--- config.mk ---
export PLATFORM = ihp-sg13g2
export DESIGN_NAME = timestamp_sampler
export DESIGN_NICKNAME = d
export VERILOG_FILES = /design/src/rtl/timestamp_sampler.sv
export SDC_FILE = /design/constraint.sdc
export NUM_CORES = 1
export LEC_CHECK = 0
export BUFFER_PORTS_ARGS = -buffer_cell sg13g2_buf_2
export CAP_MARGIN = 25
export CORE_UTILIZATION = 42
export DETAILED_ROUTE_END_ITERATION = 10
export GPL_ROUTABILITY_DRIVEN = 1
export GPL_TIMING_DRIVEN = 1
export SETUP_SLACK_MARGIN = 0.5
export SLEW_MARGIN = 20
export SYNTH_ARGS = -nofsm -noshare
export SYNTH_HDL_FRONTEND = slang
export SYNTH_SLANG_ARGS = --single-unit
--- constraint.sdc ---
create_clock -name clk_clk -period 2.3 [get_ports clk_clk]
set_input_delay 0.115 -clock clk_clk [delete_from_list [all_inputs] [get_ports clk_clk]]
set_output_delay 0.115 -clock clk_clk [all_outputs]
set_load 0.02 [all_outputs]
--- src/rtl/timestamp_sampler.sv ---
// Avalon-MM master for the interval timer: programs it for free-running
// down-counting, then turns snapshot reads into elapsed-tick and delta values.
module timestamp_sampler #(
   parameter logic [31:0] PERIOD    = 32'hFFFF_FFFF,
   parameter logic [15:0] CTRL_INIT = 16'h0006
) (
   input  logic        clk_clk,
   input  logic        reset_reset_n,
   input  logic        sample_req,
   output logic        busy,
   output logic        ts_valid,
   output logic [31:0] ts_value,
   output logic [31:0] ts_delta,
   output logic        overflow,
   input  logic        clr_overflow,
   output logic [2:0]  tt_address,
   output logic [15:0] tt_writedata,
   input  logic [15:0] tt_readdata,
   output logic        tt_chipselect,
   output logic        tt_write_n
);

   typedef enum logic [2:0] {
      S_INIT_PL,
      S_INIT_PH,
      S_INIT_CTRL,
      S_IDLE,
      S_SNAP_WR,
      S_RD_LO,
      S_RD_HI,
      S_RD_END
   } state_t;

   state_t      state;
   state_t      state_nx;
   logic        pending;
   logic [15:0] snap_lo;
   logic [31:0] prev_value;
   logic [31:0] elapsed;
   logic        drop;

   // Bus handshake: a write is a single cycle with chipselect=1, write_n=0;
   // a read presents the address with chipselect=1, write_n=1 and the data
   // returns on tt_readdata in the next cycle (no waitrequest).
   always_comb begin
      state_nx      = state;
      busy          = 1'b1;
      tt_chipselect = 1'b0;
      tt_write_n    = 1'b1;
      tt_address    = 3'd0;
      tt_writedata  = 16'd0;
      case (state)
         S_INIT_PL: begin
            tt_chipselect = 1'b1;
            tt_write_n    = 1'b0;
            tt_address    = 3'd2;
            tt_writedata  = PERIOD[15:0];
            state_nx      = S_INIT_PH;
         end
         S_INIT_PH: begin
            tt_chipselect = 1'b1;
            tt_write_n    = 1'b0;
            tt_address    = 3'd3;
            tt_writedata  = PERIOD[31:16];
            state_nx      = S_INIT_CTRL;
         end
         S_INIT_CTRL: begin
            tt_chipselect = 1'b1;
            tt_write_n    = 1'b0;
            tt_address    = 3'd1;
            tt_writedata  = CTRL_INIT;
            state_nx      = S_IDLE;
         end
         S_IDLE: begin
            busy = 1'b0;
            if (sample_req || pending) state_nx = S_SNAP_WR;
         end
         S_SNAP_WR: begin
            tt_chipselect = 1'b1;
            tt_write_n    = 1'b0;
            tt_address    = 3'd4;
            state_nx      = S_RD_LO;
         end
         S_RD_LO: begin
            tt_chipselect = 1'b1;
            tt_address    = 3'd4;
            state_nx      = S_RD_HI;
         end
         S_RD_HI: begin
            tt_chipselect = 1'b1;
            tt_address    = 3'd5;
            state_nx      = S_RD_END;
         end
         S_RD_END: state_nx = S_IDLE;
         default:  state_nx = S_INIT_PL;
      endcase
      // Keep the bus quiet while reset is held so the init writes start cleanly on release.
      if (!reset_reset_n) begin
         busy          = 1'b1;
         tt_chipselect = 1'b0;
         tt_write_n    = 1'b1;
         tt_address    = 3'd0;
         tt_writedata  = 16'd0;
      end
   end

   assign elapsed = PERIOD - {tt_readdata, snap_lo};
   assign drop    = sample_req && pending && (state != S_IDLE);

   always_ff @(posedge clk_clk) begin
      if (!reset_reset_n) begin
         state      <= S_INIT_PL;
         pending    <= 1'b0;
         overflow   <= 1'b0;
         snap_lo    <= 16'd0;
         prev_value <= 32'd0;
         ts_value   <= 32'd0;
         ts_delta   <= 32'd0;
         ts_valid   <= 1'b0;
      end else begin
         state    <= state_nx;
         ts_valid <= (state == S_RD_END);
         if (state == S_RD_HI) snap_lo <= tt_readdata;
         if (state == S_RD_END) begin
            ts_value   <= elapsed;
            ts_delta   <= elapsed - prev_value;
            prev_value <= elapsed;
         end
         // In IDLE the pending slot is consumed; a simultaneous request refills it.
         if (state == S_IDLE) pending <= pending && sample_req;
         else if (sample_req && !pending) pending <= 1'b1;
         if (drop) overflow <= 1'b1;
         else if (clr_overflow) overflow <= 1'b0;
      end
   end

endmodule

--- ihp-sg13g2_excerpts/config.mk ---
# Excerpt of ihp-sg13g2/config.mk
# The design's config.mk overrides what is set with ?=.
export DONT_USE_CELLS += \
sg13g2_lgcp_1 \
sg13g2_sighold \
sg13g2_slgcp_1 \
sg13g2_dfrbp_2
export CORE_MARGIN ?= 17.5
export PLACE_DENSITY ?= 0.65
export MIN_ROUTING_LAYER    ?= Metal2
export MAX_ROUTING_LAYER    ?= Metal5
--- ihp-sg13g2_excerpts/tech.lef ---
# Excerpt of ihp-sg13g2/lef/sg13g2_tech.lef
LAYER Metal1
  TYPE ROUTING ;
  DIRECTION HORIZONTAL ;
  PITCH 0.42 ;
  WIDTH 0.16 ;
END Metal1
LAYER Metal2
  TYPE ROUTING ;
  DIRECTION VERTICAL ;
  PITCH 0.48 ;
  WIDTH 0.20 ;
END Metal2
LAYER Metal3
  TYPE ROUTING ;
  DIRECTION HORIZONTAL ;
  PITCH 0.42 ;
  WIDTH 0.20 ;
END Metal3
LAYER Metal4
  TYPE ROUTING ;
  DIRECTION VERTICAL ;
  PITCH 0.48 ;
  WIDTH 0.20 ;
END Metal4
LAYER Metal5
  TYPE ROUTING ;
  DIRECTION HORIZONTAL ;
  PITCH 0.42 ;
  WIDTH 0.20 ;
END Metal5
# Excerpt of ihp-sg13g2/lef/sg13g2_stdcell.lef
SITE CoreSite
  CLASS CORE ;
  SIZE 0.48 BY 3.78 ;
END CoreSite
--- ihp-sg13g2_excerpts/setRC.tcl ---
# Excerpt of ihp-sg13g2/setRC.tcl
# Resistance in kohm and capacitance in pF, per um of wire. Final timing uses extracted values instead.
set_layer_rc -layer Metal2 -resistance 2.53519E-03 -capacitance 1.69121E-04
set_layer_rc -layer Metal3 -resistance 1.54329E-03 -capacitance 1.82832E-04
set_layer_rc -layer Metal4 -resistance 6.31424E-04 -capacitance 1.66454E-04
set_layer_rc -layer Metal5 -resistance 6.84051E-04 -capacitance 8.57431E-05
set_wire_rc -signal -resistance 2.07259E-03 -capacitance 1.73072E-04
set_wire_rc -clock -resistance 2.48603E-03 -capacitance 1.44812E-04
--- ihp-sg13g2_excerpts/cells.lib ---
/* An excerpt, not the whole library; the values are those that the flow read. It holds, for a
   selection of cell families, the type with the most instances after synthesis of the first run. It
   also covers part of the worst setup path after synthesis of the first run. Delay tables are given
   for some arcs of that path, cut to the rows and columns near its slews and loads. Where several
   tables fit an arc's edges, the slowest sets its delay; tables that set no delay on this path are
   left out. The other tables are samples, cut to their first index points. Other cells, attributes
   and tables are omitted. */
/* ihp-sg13g2/lib/sg13g2_stdcell_typ_1p20V_25C.lib */
library (sg13g2_stdcell_typ_1p20V_25C) {
  delay_model : table_lookup;
  capacitive_load_unit (1,pf);
  leakage_power_unit : "1pW";
  time_unit : "1ns";
  voltage_unit : "1V";
  input_threshold_pct_fall : 50;
  input_threshold_pct_rise : 50;
  nom_temperature : 25;
  nom_voltage : 1.2;
  output_threshold_pct_fall : 50;
  output_threshold_pct_rise : 50;
  slew_lower_threshold_pct_fall : 20;
  slew_lower_threshold_pct_rise : 20;
  slew_upper_threshold_pct_fall : 80;
  slew_upper_threshold_pct_rise : 80;
  operating_conditions (sg13g2_stdcell_typ_1p20V_25C) {
    process : 1;
    temperature : 25;
    voltage : 1.2;
  }
  power_lut_template (POWER_7x7ds1) {
    variable_1 : input_transition_time;
    variable_2 : total_output_net_capacitance;
  }
  lu_table_template (TIMING_DELAY_7x7ds1) {
    variable_1 : input_net_transition;
    variable_2 : total_output_net_capacitance;
  }
  power_lut_template (passive_POWER_7x1ds1) {
    variable_1 : input_transition_time;
  }
  cell (sg13g2_a21oi_1) {
    area : 9.072;
    cell_leakage_power : 114.477;
    pin (Y) {
      direction : "output";
      function : "!((A1*A2)+B1)";
    }
    pin (A1) {
      direction : "input";
      capacitance : 0.00301392;
      rise_capacitance : 0.00298592;
      fall_capacitance : 0.00304192;
    }
    pin (A2) {
      direction : "input";
      capacitance : 0.00304949;
      rise_capacitance : 0.00309582;
      fall_capacitance : 0.00300316;
    }
    pin (B1) {
      direction : "input";
      capacitance : 0.00287829;
      rise_capacitance : 0.0029488;
      fall_capacitance : 0.00280779;
    }
  }
  cell (sg13g2_a221oi_1) {
    area : 14.5152;
    pin (Y) {
      direction : "output";
      function : "!((A1*A2)+(B1*B2)+C1)";
      timing () {
        related_pin : "A2";
        timing_sense : negative_unate;
        timing_type : combinational;
        when : "(A1 * B1 * !B2 * !C1)";
        cell_rise (TIMING_DELAY_7x7ds1) {
          index_1 ("0.0186, 0.0966");
          index_2 ("0.001, 0.0234, 0.039");
          values ( \
            "0.118621, 0.318279, 0.455509", \
            "0.148888, 0.349803, 0.48724" \
          );
        }
      }
    }
    pin (A1) {
      direction : "input";
      capacitance : 0.00296655;
      rise_capacitance : 0.00294125;
      fall_capacitance : 0.00299185;
    }
    pin (A2) {
      direction : "input";
      capacitance : 0.00300247;
      rise_capacitance : 0.00305076;
      fall_capacitance : 0.00295419;
    }
    pin (B1) {
      direction : "input";
      capacitance : 0.00292453;
      rise_capacitance : 0.00291621;
      fall_capacitance : 0.00293285;
    }
    pin (B2) {
      direction : "input";
      capacitance : 0.00302059;
      rise_capacitance : 0.00308525;
      fall_capacitance : 0.00295594;
    }
    pin (C1) {
      direction : "input";
      capacitance : 0.0028559;
      rise_capacitance : 0.00293337;
      fall_capacitance : 0.00277843;
    }
  }
  cell (sg13g2_and2_1) {
    area : 9.072;
    pin (X) {
      direction : "output";
      function : "(A*B)";
      timing () {
        related_pin : "B";
        timing_sense : positive_unate;
        timing_type : combinational;
        cell_rise (TIMING_DELAY_7x7ds1) {
          index_1 ("0.0966, 0.174");
          index_2 ("0.001, 0.0234, 0.039");
          values ( \
            "0.101782, 0.171414, 0.21506", \
            "0.12286, 0.19369, 0.237393" \
          );
        }
      }
    }
    pin (A) {
      direction : "input";
      capacitance : 0.00254256;
      rise_capacitance : 0.00254437;
      fall_capacitance : 0.00254074;
    }
    pin (B) {
      direction : "input";
      capacitance : 0.00253612;
      rise_capacitance : 0.0025895;
      fall_capacitance : 0.00248274;
    }
  }
  cell (sg13g2_dfrbpq_1) {
    area : 48.9888;
    cell_leakage_power : 510.516;
    pin (Q) {
      direction : "output";
      function : "IQ";
    }
    pin (CLK) {
      direction : "input";
      capacitance : 0.00276968;
      rise_capacitance : 0.00296935;
      fall_capacitance : 0.00253673;
      internal_power () {
        rise_power (passive_POWER_7x1ds1) {
          index_1 ("0.0186, 0.0966");
          values ( \
            "0.0110468, 0.0106605" \
          );
        }
      }
    }
    pin (D) {
      direction : "input";
      capacitance : 0.00141962;
      rise_capacitance : 0.00140953;
      fall_capacitance : 0.00142972;
    }
    pin (RESET_B) {
      direction : "input";
      capacitance : 0.00508666;
      rise_capacitance : 0.00509659;
      fall_capacitance : 0.00507838;
    }
    ff (IQ,IQN) {
      clear : "RESET_B'";
      clocked_on : "CLK";
      next_state : "D";
    }
  }
  cell (sg13g2_nor2_1) {
    area : 7.2576;
    cell_leakage_power : 82.9235;
    pin (Y) {
      direction : "output";
      function : "!(A+B)";
      internal_power () {
        related_pin : "B";
        rise_power (POWER_7x7ds1) {
          index_1 ("0.0186, 0.0966, 0.174");
          index_2 ("0.001, 0.0234");
          values ( \
            "0.00214703, 0.00254861", \
            "0.00206685, 0.00230515", \
            "0.00221496, 0.00228389" \
          );
        }
      }
    }
    pin (A) {
      direction : "input";
      capacitance : 0.00304068;
      rise_capacitance : 0.00301218;
      fall_capacitance : 0.00306918;
    }
    pin (B) {
      direction : "input";
      capacitance : 0.00291906;
      rise_capacitance : 0.00299277;
      fall_capacitance : 0.00284534;
    }
  }
  cell (sg13g2_nor2_2) {
    area : 10.8864;
    pin (Y) {
      direction : "output";
      function : "!(A+B)";
      timing () {
        related_pin : "B";
        timing_sense : negative_unate;
        timing_type : combinational;
        cell_fall (TIMING_DELAY_7x7ds1) {
          index_1 ("0.174, 0.3294, 0.6408");
          index_2 ("0.001, 0.0234");
          values ( \
            "0.0485818, 0.112864", \
            "0.060578, 0.150354", \
            "0.0757694, 0.202549" \
          );
        }
      }
    }
    pin (A) {
      direction : "input";
      capacitance : 0.00580332;
      rise_capacitance : 0.0057576;
      fall_capacitance : 0.00584904;
    }
    pin (B) {
      direction : "input";
      capacitance : 0.00560432;
      rise_capacitance : 0.00575112;
      fall_capacitance : 0.00545751;
    }
  }
  cell (sg13g2_o21ai_1) {
    area : 9.072;
    pin (Y) {
      direction : "output";
      function : "!((A1+A2)*B1)";
      timing () {
        related_pin : "A1";
        timing_sense : negative_unate;
        timing_type : combinational;
        cell_fall (TIMING_DELAY_7x7ds1) {
          index_1 ("0.0966, 0.174, 0.3294, 0.6408");
          index_2 ("0.001, 0.0234");
          values ( \
            "0.0732122, 0.176555", \
            "0.089886, 0.206298", \
            "0.11147, 0.254549", \
            "0.137592, 0.328458" \
          );
        }
      }
    }
    pin (A1) {
      direction : "input";
      capacitance : 0.00337155;
      rise_capacitance : 0.00346418;
      fall_capacitance : 0.00327892;
    }
    pin (A2) {
      direction : "input";
      capacitance : 0.0033406;
      rise_capacitance : 0.00352754;
      fall_capacitance : 0.00315366;
    }
    pin (B1) {
      direction : "input";
      capacitance : 0.00320963;
      rise_capacitance : 0.00329962;
      fall_capacitance : 0.00311964;
    }
  }
}
[Word level (Yosys, flattened, before mapping)]
Index checks and enable logic that the tools add are counted.
Storage, ports and cells
  register bits after elaboration: 86
  input bits: 20
Cells by class
  add/subtract/negate cells: 2
  equal/unequal tests: 9
  multiplexer cells: 16
  reductions and logical operators: 13
Operators with widths (number)
  $pmux 16 s2: 1
  $sub 32x32->32: 1
  $sub 32x32->32 const A: 1
  $pmux 3 s7: 1
  $mux 16: 1
  $pmux 3 s5: 1
  $eq 3x3->1 const B: 4
  $mux 1: 10
  $eq 3x2->1 const B: 2
  $mux 3: 2
  $reduce_or 2->1: 3
  $reduce_or 6->1: 1
  $reduce_bool 2->1: 2
  $reduce_or 4->1: 1
  $eq 3x1->1 const B: 1
  $logic_and 1x1->1: 3
  $logic_not 3->1: 1
  $ne 3x2->1 const B: 1
  $ne 2x2->1 const B: 1
  $logic_not 1->1: 1
  $logic_or 1x1->1: 1

[Longest topological paths before layout]
Gate-level depths: netlist of the first run.
  depth after elaboration: 4
  mapped depth: 15

[Least setup slack after synthesis of the first run]
OpenSTA, ideal clock, no wires.
  kind: register to register
  start: register prev_value[7]
  end: register ts_delta[31]
  data arrival time: 2.023 ns
  required time: 2.180 ns
  path slack: 0.157 ns
  stages on the path, launching flop included: 13
  clock period less this slack: 2.143 ns
  path through: dfrbpq_1 > and2_1 > nor4_1 > or4_1 > a221oi_1 > o21ai_1 > a221oi_1 > o21ai_1 > a221oi_1 > nor2_2 > a221oi_1 > or4_1 > and4_1
Between the ends
  longest elaborated chain between the ends: 1
RTL lines
  from (decl): RTL line 38  | logic [31:0] prev_value;
  from (signal assigned): RTL line 127  | prev_value <= elapsed;
  $sub 32x32->32: RTL line 126  | ts_delta <= elapsed - prev_value;
  to (signal assigned): RTL line 126
  to (decl): RTL line 13  | output logic [31:0] ts_delta,
Every way passes these cells.
A chain may end at the register's enable or synchronous reset.

[Final worst setup path of the first run]
  start: register snap_lo[1]
  end: register ts_delta[30]
Between the ends
  longest elaborated chain between the ends: 2
RTL lines
  from (decl): RTL line 37  | logic [15:0] snap_lo;
  from (signal assigned): RTL line 123  | if (state == S_RD_HI) snap_lo <= tt_readdata;
  $sub 32x32->32: RTL line 107  | assign elapsed = PERIOD - {tt_readdata, snap_lo};
  $sub 32x32->32: RTL line 126
Every way passes these cells.

[Use of the excerpt's cells after synthesis of the first run]
Instances and area
  nor2_1: number 158, area 1146.7 um^2
  dfrbpq_1: number 86, area 4213.0 um^2
  a21oi_1: number 70, area 635.0 um^2
  o21ai_1: number 36, area 326.6 um^2
  and2_1: number 21, area 190.5 um^2
  a221oi_1: number 12, area 174.2 um^2
  nor2_2: number 1, area 10.9 um^2
  types not in the excerpt (25): number 328, area 3343.7 um^2
  all cells: number 712, area 10040.7 um^2

[Cell delays on the worst setup path before layout of the first run]
OpenSTA, ideal clock, no wires.
Launch
  kind: register to register
  launch clock arrival: 0.0000 ns
Arc by arc
  dfrbpq_1: pins CLK->Q, edges rise->rise, input slew 0.0000 ns, output load 0.0390 pF, cell delay 0.2558 ns, output arrival 0.2558 ns
  and2_1: pins B->X, edges rise->rise, input slew 0.1657 ns, output load 0.0081 pF, cell delay 0.1431 ns, output arrival 0.3989 ns
  nor4_1: pins D->Y, edges rise->fall, input slew 0.0492 ns, output load 0.0025 pF, cell delay 0.0394 ns, output arrival 0.4383 ns
  or4_1: pins B->X, edges fall->fall, input slew 0.0449 ns, output load 0.0030 pF, cell delay 0.1978 ns, output arrival 0.6362 ns
  a221oi_1: pins A2->Y, edges fall->rise, input slew 0.0420 ns, output load 0.0155 pF, cell delay 0.2572 ns, output arrival 0.8933 ns
  o21ai_1: pins A1->Y, edges rise->fall, input slew 0.2618 ns, output load 0.0116 pF, cell delay 0.1644 ns, output arrival 1.0578 ns
  a221oi_1: pins B2->Y, edges fall->rise, input slew 0.1138 ns, output load 0.0065 pF, cell delay 0.1905 ns, output arrival 1.2483 ns
  o21ai_1: pins A1->Y, edges rise->fall, input slew 0.1540 ns, output load 0.0058 pF, cell delay 0.1097 ns, output arrival 1.3579 ns
  a221oi_1: pins B1->Y, edges fall->rise, input slew 0.0679 ns, output load 0.0122 pF, cell delay 0.2142 ns, output arrival 1.5721 ns
  nor2_2: pins B->Y, edges rise->fall, input slew 0.2234 ns, output load 0.0084 pF, cell delay 0.0762 ns, output arrival 1.6483 ns
  a221oi_1: pins C1->Y, edges fall->rise, input slew 0.0555 ns, output load 0.0060 pF, cell delay 0.1119 ns, output arrival 1.7602 ns
  or4_1: pins B->X, edges rise->rise, input slew 0.1445 ns, output load 0.0025 pF, cell delay 0.1304 ns, output arrival 1.8906 ns
  and4_1: pins B->X, edges rise->rise, input slew 0.0273 ns, output load 0.0014 pF, cell delay 0.1324 ns, output arrival 2.0230 ns
End of the path
  data arrival time: 2.0230 ns
  required time: 2.1801 ns
  path slack: 0.1571 ns

==> Implementation_results.wiki, run 1 <==
{| class="wikitable"
! Metric !! Value
|-
| Later-pin clock latency in the skew report || 0.30 ns
|-
| Routed wire length per instance || roughly 22 um
|-
| Final setup violation count || 0
|-
| Syn. warnings || 1
|-
| Post-synthesis area per instance || between 10 and 15 um2
|-
| Classification of the worst-slack hold path || input pin to flip-flop
|-
| Required time of the worst setup path || between 2 and 2.5 ns
|-
| PwrDens || between 200 and 300 mW/mm2
|-
| Clock slew seen by the registers of the worst setup and hold paths || approximately 0.030 ns
|-
| Total of buffers placed on input and output ports || about 110
|-
| Final Hold Vio Count || 0
|-
| Capturing instance or port of the critical path || ts_delta[30]
|-
| Maximum clock rate || approximately 0.46 GHz
|-
| Minimum setup slack in the final design || around 0.12 ns
|-
| Global-route wire length before repair || about 33 mm
|-
| Count of inserted tapcells || 0
|-
| Flip-flop and latch count after synthesis || between 80 and 90
|-
| Proportion of synthesized chip area in sequential cells || 41.96%
|-
| Largest net degree at the start of global routing || 17
|-
| Routed wl Metal4 || between 800 and 900 um
|-
| Peak supply drop || around 0.0074 V
|-
| Violations in the final reports || fanout limit
|-
| Gate Count Post-Synth || approximately 710
|-
| Start of the worst register-to-register path || snap_lo[1]
|-
| Dominant synthesized flop cell || sg13g2_dfrbpq_1
|-
| Final number of max-transition violations || 0
|-
| Remaining number of nets flagged by the antenna check after routing || 0
|-
| Die Y || around 190 um
|-
| Post-route clock skew || 0.003795 ns
|-
| Iteration-0 DRC count of the detailed router || roughly 250
|-
| Number of sinks driven by the clock tree || 86
|-
| Unrepaired setup endpoints after global routing || true
|-
| Slew at the pin closest to its max-slew limit || 0.3682 ns
|-
| Tot GR Track Use || between 8 and 9%
|-
| Hold Worst Slack || between 0.015 and 0.02 ns
|-
| Top cells by instance count after synthesis || 158 x sg13g2_nor2_1, 86 x sg13g2_dfrbpq_1, 70 x sg13g2_a21oi_1
|-
| Antenna cells || 0
|-
| Total half-perimeter wirelength after legalization and detailed placement || between 15 and 20 mm
|-
| Antenna violations before repair || 0
|-
| Biggest area consumer among synthesized cells || sg13g2_dfrbpq_1
|-
| Number of H-tree levels || 4
|-
| Core Util, Final || between 50% and 60%
|-
| Top fanout value on the critical path || 4
|-
| Synth area leaders || sg13g2_dfrbpq_1 42%, sg13g2_nor2_1 11%, sg13g2_xnor2_1 6.4%
|-
| CTS tree || built
|-
| Post-layout minimum cycle time || 2.176 ns
|-
| Most common cell in the netlist || sg13g2_nor2_1
|-
| Inserted Clock Buffers || 17
|-
| Number of buffers on the longest clock path || 2
|-
| Post-synth top area share || between 40% and 50%
|-
| Number of cells traversed by the worst register-to-register path || 15
|-
| Final wirelength || between 20 and 25 mm
|-
| Worst slew margin relative to its limit || about 85%
|-
| Vias in the first global route || between 5000 and 6000
|-
| Most Frequent Cell on Critical Path || sg13g2_o21ai_1
|-
| Slowest stage delay, CP || between 0.2 and 0.25 ns
|-
| Register-to-Register Setup Slack || 0.12 ns
|-
| Top Ports || 108
|-
| DRC || 0
|-
| Routed length on Metal2 || 11.54 mm
|-
| Worst reg2reg endpoint || ts_delta[30]
|-
| Proportion of layout cells with a drive suffix above 1 || 19.40%
|-
| Total iterations of the first detailed-routing run || 4
|-
| Arrival time of data at the critical path endpoint || 2.34 ns
|-
| Nets || ~980
|-
| Worst setup path start || snap_lo[1]
|-
| Cell chosen for the clock root || sg13g2_buf_8
|-
| Worst path cell trace || buf_1 -> nor2_2 -> o21ai_1 -> a221oi_1 -> a221oi_1 -> o21ai_1 -> a221oi_1 -> o21ai_1 -> a221oi_1 -> buf_2 -> buf_1 -> o21ai_1 -> o21ai_1 -> xnor2_1 -> o21ai_1
|-
| Area overhead of the layout relative to synthesis || 27.85%
|-
| Number of distinct library cells after synthesis || 32
|-
| Count of maximum capacitance violations || 0
|-
| Core region area || between 0.02 and 0.025 mm2
|-
| Length of routed Metal3 wiring || a little over 9 mm
|-
| Number of filler instances in the final layout || 1392
|-
| GR Overflow Total || 0
|-
| Full die area || between 0.03 and 0.04 mm2
|-
| Kind of start point of the critical path || flip-flop
|-
| Per-cell via count in the routed design || around 5.3
|-
| Pre-CTS setup slack || approximately 0.029 ns
|-
| Cell with the largest stage delay on the worst path || sg13g2_a221oi_1
|-
| Number of max-fanout violations in the final report || 1
|-
| Critical path endpoint category || flip-flop
|-
| Std-Cell Rows || 40
|-
| Vias || 5184
|-
| Static leakage || around 0.7 uW
|-
| Critical setup path kind || flip-flop to flip-flop
|-
| Width of the die || ~190 um
|-
| Post-synthesis instance area || around 0.01 mm2
|-
| Initial standard-cell utilization of the core || 43.10%
|-
| RD Place Congestion || 0.5086
|-
| Result of the run || complete, but fails checks
|-
| Final worst-path cycle share || 94.63%
|}
## cell usage in the layout (no fill, tap or decap), types with 5 or more instances in the layout
cell	count
sg13g2_nand2b_1	7
sg13g2_inv_1	31
sg13g2_nor3_1	30
sg13g2_dfrbpq_2	19
sg13g2_mux2_1	10
sg13g2_o21ai_1	36
sg13g2_nand2_1	41
sg13g2_or2_1	9
sg13g2_a221oi_1	12
sg13g2_a21oi_1	62
sg13g2_buf_16	16
sg13g2_nand3_1	20
sg13g2_a21o_1	6
sg13g2_a22oi_1	6
sg13g2_nor4_1	5
sg13g2_buf_1	99
sg13g2_nand4_1	7
sg13g2_dfrbpq_1	67
sg13g2_tiehi	86
sg13g2_nor2_2	10
sg13g2_xnor2_1	44
sg13g2_nor2_1	149
sg13g2_buf_2	117
sg13g2_xor2_1	14
sg13g2_nor2b_1	5
sg13g2_nand2_2	5
sg13g2_and2_1	20
sg13g2_a21oi_2	8
sg13g2_buf_8	5
## registers in the layout (all words and copies together), names as in the netlist
name        cells
overflow        1
pending         1
prev_value     32
snap_lo        16
state           3
ts_delta       32
ts_valid        1
## metal layers
metal	vias up	part of all wire, %	track usage (%)
Metal1	2834	-	-
Metal2	2234	54	20.74
Metal3	116	42	12.52
Metal4	0	4.2	0.08695
Metal5	-	0	0
## cell type report
class                           count  area (um2)  share of cell area, %
Timing Repair Buffer              217        1871                  14.57
Multi-Input combinational cell    527        5140                  40.04
Tie cell                           86       624.2                  4.862
Sequential cell                    86        4248                  33.09
Clock buffer                       22       785.6                  6.120
Clock inverter                     10       54.43                 0.4240
Inverter                           21       114.3                 0.8905
## where the power goes
part	internal, uW	switching, uW	total, uW
Combinational	69.2	128	197
Clock	1080	508	1590
Sequential	2040	10.2	2050
Total	3190	646	3840
## worst min path at each step
| stage | startpoint | slack (ns) | depth (start not counted) | to |
|---|---|---|---|---|
| finish | clr_overflow | 0.02 | 3 | overflow |
| global route | clr_overflow | 0.002 | 3 | overflow |
| CTS | clr_overflow | 0.0009 | 3 | overflow |
| detailed placement | ts_delta[16] | 0.29 | 2 | ts_delta[16] |
| global placement | ts_delta[30] | 0.28 | 2 | ts_delta[30] |
| floorplan | tt_readdata[0] | 0.19 | 1 | prev_value[16] |
## cell families after synthesis
group	count (synthesis)	share of synthesized area [%]
AO/OA/AOI/OAI	130	12.72
XOR/XNOR	58	8.385
buffers and inverters	98	8.168
flip-flops	86	41.96
multiplexers	10	1.807
other	1	0.07228
AND/OR/NAND/NOR	329	26.89
## worst max-delay path: cells and delay by family (launching register included)
kind                   cells  cell delay [ns]
XOR/XNOR                   1             0.11
AND/OR/NAND/NOR            1             0.11
flip-flops                 1             0.18
AO/OA/AOI/OAI             10             1.37
buffers and inverters      3             0.26
## timing repair
action	4_1_cts	5_1_grt
endpoints found under the hold margin	2	0
endpoints found under the setup margin	18	20
setup buffers	47	13
gates resized for setup	31	24
hold buffers	2	0
pin swaps	43	29
## through the flow
stage	instance area [um2]	std cells	setup TNS, ns	power (uW)
after floorplan	10690	797	0	2207
after global placement	11290	875	0	2261
after detailed placement	11290	875	0	2261
after CTS	12640	956	0	3863
after global routing	12840	969	-0.1161	3958
final	12840	969	0	3838
(Power assumes the default switching activity.)
==> run 2: changes to the inputs <==
Settings changed: CELL_PAD_IN_SITES_DETAIL_PLACEMENT from default to 0, CELL_PAD_IN_SITES_GLOBAL_PLACEMENT from default to 1, PLACE_DENSITY from default to 0.77, SLEW_MARGIN 20 to 10.
==> run 2 against run 1 <==
The flow finishes with violations (fanout limit, setup timing). Via count rose by 3.0%. Wire length rose by 5.9%. Non-clock buffer count rose by 13. Clock power barely moved. Core utilization fell by 0.14 points. Design area fell by 0.25%. Critical path depth rose by 13. Power barely moved. Die area did not move. First-iteration DRC count rose by 58%. Worst setup slack got worse by 0.22 ns.
==> Implementation_results.wiki, run 2 (synthesis gave the netlist of run 1 again) <==
{| class="wikitable"
! Metric !! Value
|-
| Post-route clock skew || between 0.01 and 0.015 ns
|-
| Cell count after placement || 876
|-
| Proportion of layout cells with a drive suffix above 1 || 16.90%
|-
| Routed wire length per instance || ~23 um
|-
| Setup TNS Final || -0.09305 ns
|-
| Final wirelength || 22.76 mm
|-
| Static leakage || between 0.7 and 0.8 uW
|-
| Nets || around 1000
|-
| Hold Worst Slack || roughly 0.026 ns
|-
| Vias in the first global route || approximately 5200
|-
| Total half-perimeter wirelength after legalization and detailed placement || between 15 and 20 mm
|-
| Classification of the worst-slack hold path || input pin to flip-flop
|-
| Initial standard-cell utilization of the core || 43.10%
|-
| Category of cells accounting for the largest share of critical-path delay || buffers and inverters
|-
| Top Ports || approximately 110
|-
| Kind of start point of the critical path || flip-flop
|-
| Critical setup path kind || flip-flop to flip-flop
|-
| Iteration-0 DRC count of the detailed router || 401
|-
| Cell with the largest stage delay on the worst path || sg13g2_dfrbpq_2
|-
| Peak supply drop || between 0.006 and 0.007 V
|-
| Global-route wire length before repair || roughly 35 mm
|-
| PwrDens || between 200 and 300 mW/mm2
|-
| Unrepaired setup endpoints after global routing || true
|-
| Layout Cell Area excl Fill || around 0.013 mm2
|-
| GR Overflow Total || 0
|-
| Number of H-tree levels || 4
|-
| Routed wl Metal4 || 1.281 mm
|-
| RD Place Congestion || 0.5089
|-
| Number of sinks driven by the clock tree || 86
|-
| CTS tree || built
|-
| Final Hold Vio Count || 0
|-
| Final worst-path cycle share || 104.0%
|-
| Antenna cells || 0
|-
| Antenna violations before repair || 0
|-
| Commonest non-fill, non-tap cell in the layout || sg13g2_nor2_1
|-
| Remaining number of nets flagged by the antenna check after routing || 0
|-
| Critical path endpoint category || flip-flop
|-
| Worst slew margin relative to its limit || ~90%
|-
| Cell chosen for the clock root || sg13g2_buf_8
|-
| Std-Cell Rows || 40
|-
| Violations in the final reports || fanout limit, setup timing
|-
| Full die area || around 0.036 mm2
|-
| Required time of the worst setup path || 2.48 ns
|-
| Routed length on Metal2 || roughly 12 mm
|-
| Post-layout minimum cycle time || between 2 and 2.5 ns
|-
| Most Frequent Cell on Critical Path || sg13g2_buf_1
|-
| Length of routed Metal3 wiring || about 9 mm
|-
| Result of the run || complete, but fails checks
|-
| Arrival time of data at the critical path endpoint || around 2.6 ns
|-
| Top flop regs || prev_value (32), ts_delta (32), snap_lo (16)
|-
| Core region area || 0.02330 mm2
|-
| DP Area || about 0.011 mm2
|-
| Clock slew seen by the registers of the worst setup and hold paths || about 0.030 ns
|-
| Top fanout value on the critical path || 4
|-
| Later-pin clock latency in the skew report || 0.31 ns
|-
| Per-cell via count in the routed design || around 5.4
|-
| Total of buffers placed on input and output ports || roughly 110
|-
| Most used cells in the layout excluding fill and tap cells || 156 x sg13g2_nor2_1, 119 x sg13g2_buf_2, 112 x sg13g2_buf_1
|-
| Slowest stage delay, CP || 0.19 ns
|-
| Number of max-fanout violations in the final report || 1
|-
| Width of the die || ~190 um
|-
| Vias || approximately 5300
|-
| Maximum clock rate || around 0.42 GHz
|-
| Final total power || approximately 3800 uW
|-
| Final setup violation count || 1
|-
| Tot GR Track Use || under 10%
|-
| Post-route insts no fill || between 900 and 1000
|-
| Number of buffers on the longest clock path || 2
|-
| Worst path bufs/invs || 22
|-
| DRC || 0
|-
| Slew at the pin closest to its max-slew limit || ~0.31 ns
|-
| Die Y || 189.6 um
|-
| Area overhead of the layout relative to synthesis || 27.52%
|-
| Final number of max-transition violations || 0
|-
| Count of maximum capacitance violations || 0
|-
| Count of inserted tapcells || 0
|-
| Largest net degree at the start of global routing || 17
|-
| Total iterations of the first detailed-routing run || 4
|-
| Inserted Clock Buffers || 17
|-
| Minimum setup slack in the final design || -0.09305 ns
|}
[run 2: cell types whose count changed in the layout (fill, tap and decap cells not counted), sizes merged]
cell,delta
buf,+12
dlygate4sd3,+1
[run 2: layer usage]
metal,GRT usage [%],vias to the layer above,part of all wire [%]
Metal5,0,-,0
Metal4,0.5093,0,5.6
Metal3,12.16,181,40
Metal2,22.73,2296,55
Metal1,-,2865,-
[run 2: path summary, 6_finish.rpt]
check | from | end | slack [ns] | cells after the start
max | prev_value[1] | ts_delta[3] | -0.09 | 28
min | tt_readdata[15] | prev_value[31] | 0.03 | 4
max reg2reg | prev_value[1] | ts_delta[3] | -0.09 | 28
min reg2reg | ts_delta[16] | ts_delta[16] | 0.30 | 2
[run 2: repair_timing]
action	in CTS	in global routing
hold buffers	3	0
hold endpoints to repair	3	0
pin swaps	27	14
gates resized for setup	19	12
setup buffers	59	12
endpoints found under the setup margin	18	22
gates cloned	0	0
[run 2: cell type report]
class | instances | area [um2]
Clock inverter | 10 | 54.43
Tie cell | 86 | 624.2
Inverter | 21 | 114.3
Fill cell | 1362 | 10490
Multi-Input combinational cell | 527 | 5055
Clock buffer | 22 | 785.6
Sequential cell | 86 | 4242
Timing Repair Buffer | 230 | 1929
[run 2: tightest hold or removal path, cell delays in order]
cell and delay, ns:
sg13g2_buf_2 0.07, sg13g2_nor2_1 0.04, sg13g2_a21oi_1 0.04, sg13g2_nor2_1 0.03
[run 2: report_power, final]
group / switching [uW] / internal [uW]
sequential: 10.6 / 2040
clock: 502 / 1080
combinational: 129 / 70.0
[run 2: per-stage QoR]
| stage | utilization [%] | setup WS, ns |
|---|---|---|
| floorplan | - | 0.2365 |
| global placement | 48.49 | 0.1688 |
| detailed placement | 48.49 | 0.08722 |
| CTS | 54.49 | 0.1728 |
| global route | 54.96 | -0.2564 |
| finish | 54.96 | -0.09305 |
==> run 3: changes to the inputs <==
Settings changed: CORE_MARGIN from default to 24.
==> run 3 against run 2 <==
The flow finishes with violations (fanout limit). Via count up 3.6%. Power up 0.38%. Global-route usage down 0.73 points. Design area up 2.4%. Sequential cell count unchanged. Fmax up 11%. Cell count up 3.5%. Critical endpoint is now ts_delta[9].
==> Implementation_results.wiki, run 3 (synthesis gave the netlist of run 1 again) <==
{| class="wikitable"
! Metric !! Value
|-
| Peak supply drop || about 0.0064 V
|-
| Clock slew seen by the registers of the worst setup and hold paths || around 0.03 ns
|-
| Full die area || 0.04105 mm2
|-
| Post-route clock skew || about 0.0027 ns
|-
| Combined area of the multi-input logic cells || between 0.005 and 0.006 mm2
|-
| Number of filler instances in the final layout || roughly 1400
|-
| Kind of start point of the critical path || flip-flop
|-
| Switching share of power || 16.93%
|-
| Final wirelength || between 20 and 25 mm
|-
| Number of max-fanout violations in the final report || 1
|-
| Largest net degree at the start of global routing || 17
|-
| Top fanout value on the critical path || 5
|-
| Total half-perimeter wirelength after legalization and detailed placement || 18.03 mm
|-
| Result of the run || complete, but fails checks
|-
| Static leakage || about 0.70 uW
|-
| Net load switching power || approximately 650 uW
|-
| Routed wire length per instance || 23.94 um
|-
| Vias || roughly 5500
|-
| Width of the die || approximately 200 um
|-
| Slew at the pin closest to its max-slew limit || between 0.5 and 0.6 ns
|-
| Core region area || 0.02337 mm2
|-
| Final setup violation count || 0
|-
| Routed length on Metal2 || 13.10 mm
|-
| RD Place Congestion || 0.5137
|-
| Proportion of layout cells with a drive suffix above 1 || 18.11%
|-
| Most Frequent Cell on Critical Path || sg13g2_buf_1
|-
| Antenna cells || 0
|-
| Arrival time of data at the critical path endpoint || ~2.3 ns
|-
| Maximum clock rate || ~0.46 GHz
|-
| Final Hold Vio Count || 0
|-
| Nets || 1023
|-
| Proportion of power drawn by flip-flops and latches || a little over half
|-
| Total iterations of the first detailed-routing run || 5
|-
| Inserted Clock Buffers || 17
|-
| Number of sinks driven by the clock tree || 86
|-
| Length of routed Metal3 wiring || 10.16 mm
|-
| Cell chosen for the clock root || sg13g2_buf_8
|-
| Post-layout minimum cycle time || approximately 2.2 ns
|-
| Die Y || 202.6 um
|-
| Iteration-0 DRC count of the detailed router || approximately 360
|-
| Later-pin clock latency in the skew report || about 0.30 ns
|-
| Routed wl Metal4 || approximately 1.0 mm
|-
| Slowest stage delay, CP || ~0.20 ns
|-
| Part of the power in the clock network || 41.2%
|-
| CTS tree || built
|-
| Global-route wire length before repair || ~37 mm
|-
| Per-cell via count in the routed design || 5.446
|-
| Layout Cell Area excl Fill || approximately 0.013 mm2
|-
| Critical path endpoint category || flip-flop
|-
| Violations in the final reports || fanout limit
|-
| Critical setup path kind || flip-flop to flip-flop
|-
| Initial standard-cell utilization of the core || a little over two fifths
|-
| Cell with the largest stage delay on the worst path || sg13g2_dfrbpq_2
|-
| Vias in the first global route || roughly 5500
|-
| Std-Cell Rows || 40
|-
| Count of inserted tapcells || 0
|-
| GR Overflow Total || 0
|-
| Classification of the worst-slack hold path || input pin to flip-flop
|-
| Area overhead of the layout relative to synthesis || 30.52%
|-
| Start of the worst register-to-register path || prev_value[9]
|-
| Worst setup path start || prev_value[9]
|-
| DRC || 0
|-
| Remaining number of nets flagged by the antenna check after routing || 0
|-
| Number of H-tree levels || 4
|-
| Unrepaired setup endpoints after global routing || true
|-
| Required time of the worst setup path || around 2.5 ns
|-
| Final number of max-transition violations || 0
|-
| Final worst-path cycle share || 94.06%
|-
| DP Area || roughly 0.011 mm2
|-
| Worst slew margin relative to its limit || between 70 and 80%
|-
| Design internal power || 3196 uW
|-
| Tot GR Track Use || 7.800%
|-
| Worst hold start || tt_readdata[15]
|-
| Top Ports || ~110
|-
| Combinational share of power || 5.4%
|-
| Top flop regs || prev_value (32), ts_delta (32), snap_lo (16)
|-
| Setup TNS Final || 0 ns
|-
| Number of buffers on the longest clock path || 2
|-
| PwrDens || between 200 and 300 mW/mm2
|-
| Total of buffers placed on input and output ports || 107
|-
| Commonest non-fill, non-tap cell in the layout || sg13g2_nor2_1
|-
| Antenna violations before repair || 0
|-
| Seq. cell area || between 0.004 and 0.005 mm2
|-
| Most used cells in the layout excluding fill and tap cells || 152 x sg13g2_nor2_1, 149 x sg13g2_buf_1, 117 x sg13g2_buf_2
|-
| Count of maximum capacitance violations || 0
|}
run 3: critical path: cells and delay by family, from the launching register on:
kind,cells,cell delay [ns]
xor gates and xnor gates,2,0.21
buffers and inverters,22,1.51
DFF,1,0.20
and+or+nand+nor,2,0.12
run 3: power groups by stage:
stage / Clock, uW / Sequential, uW / Combinational, uW
final: 1590 / 2060 / 207
after global routing: 1680 / 2060 / 229
after CTS: 1620 / 2050 / 203
after detailed placement: 0 / 2070 / 194
after global placement: 0 / 2070 / 192
after floorplan: 0 / 2070 / 138
run 3: timing repair:
action / in CTS / in global routing
setup endpoints to repair: 15 / 18
setup buffers: 77 / 24
hold endpoints to repair: 3 / 0
hold buffers: 3 / 0
resized for setup: 33 / 14
pin swaps: 33 / 33
run 3: metal layers:
layer | vias up | global-route usage (%) | share of wire (%)
Metal1 | 2925 | - | -
Metal5 | - | 0 | 0.090
Metal2 | 2407 | 19.89 | 54
Metal4 | 4 | 0.4254 | 4.3
Metal3 | 197 | 11.83 | 42
run 3: path summary, 6_finish.rpt:
path / to / slack, ns / cells after the start
worst max-delay path: ts_delta[9] / 0.14 / 26
worst min-delay path: prev_value[31] / 0.04 / 4
worst max register to register: ts_delta[9] / 0.14 / 26
worst min register to register: ts_delta[16] / 0.30 / 2
run 3: final cells by class:
type                       count  area share [%]
clock buffer                  22           5.995
clock inverter                10          0.4153
inverter                      21          0.8722
multi-input combinational    527           38.97
sequential                    86           32.53
tie                           86           4.763
timing repair buffer         264           16.45
run 3: per-stage QoR:
stage	utilization (%)	hold slack, ns	setup slack, ns	instances	total power (uW)
after floorplan	-	0.1861	0.2365	797	2207
after global placement	48.46	0.2871	0.09606	880	2263
after detailed placement	48.46	0.2928	0.02214	880	2266
after CTS	55.08	0.02425	0.2617	992	3873
after global routing	56.08	0.03303	0.003639	1016	3963
final	56.08	0.03774	0.1366	1016	3849
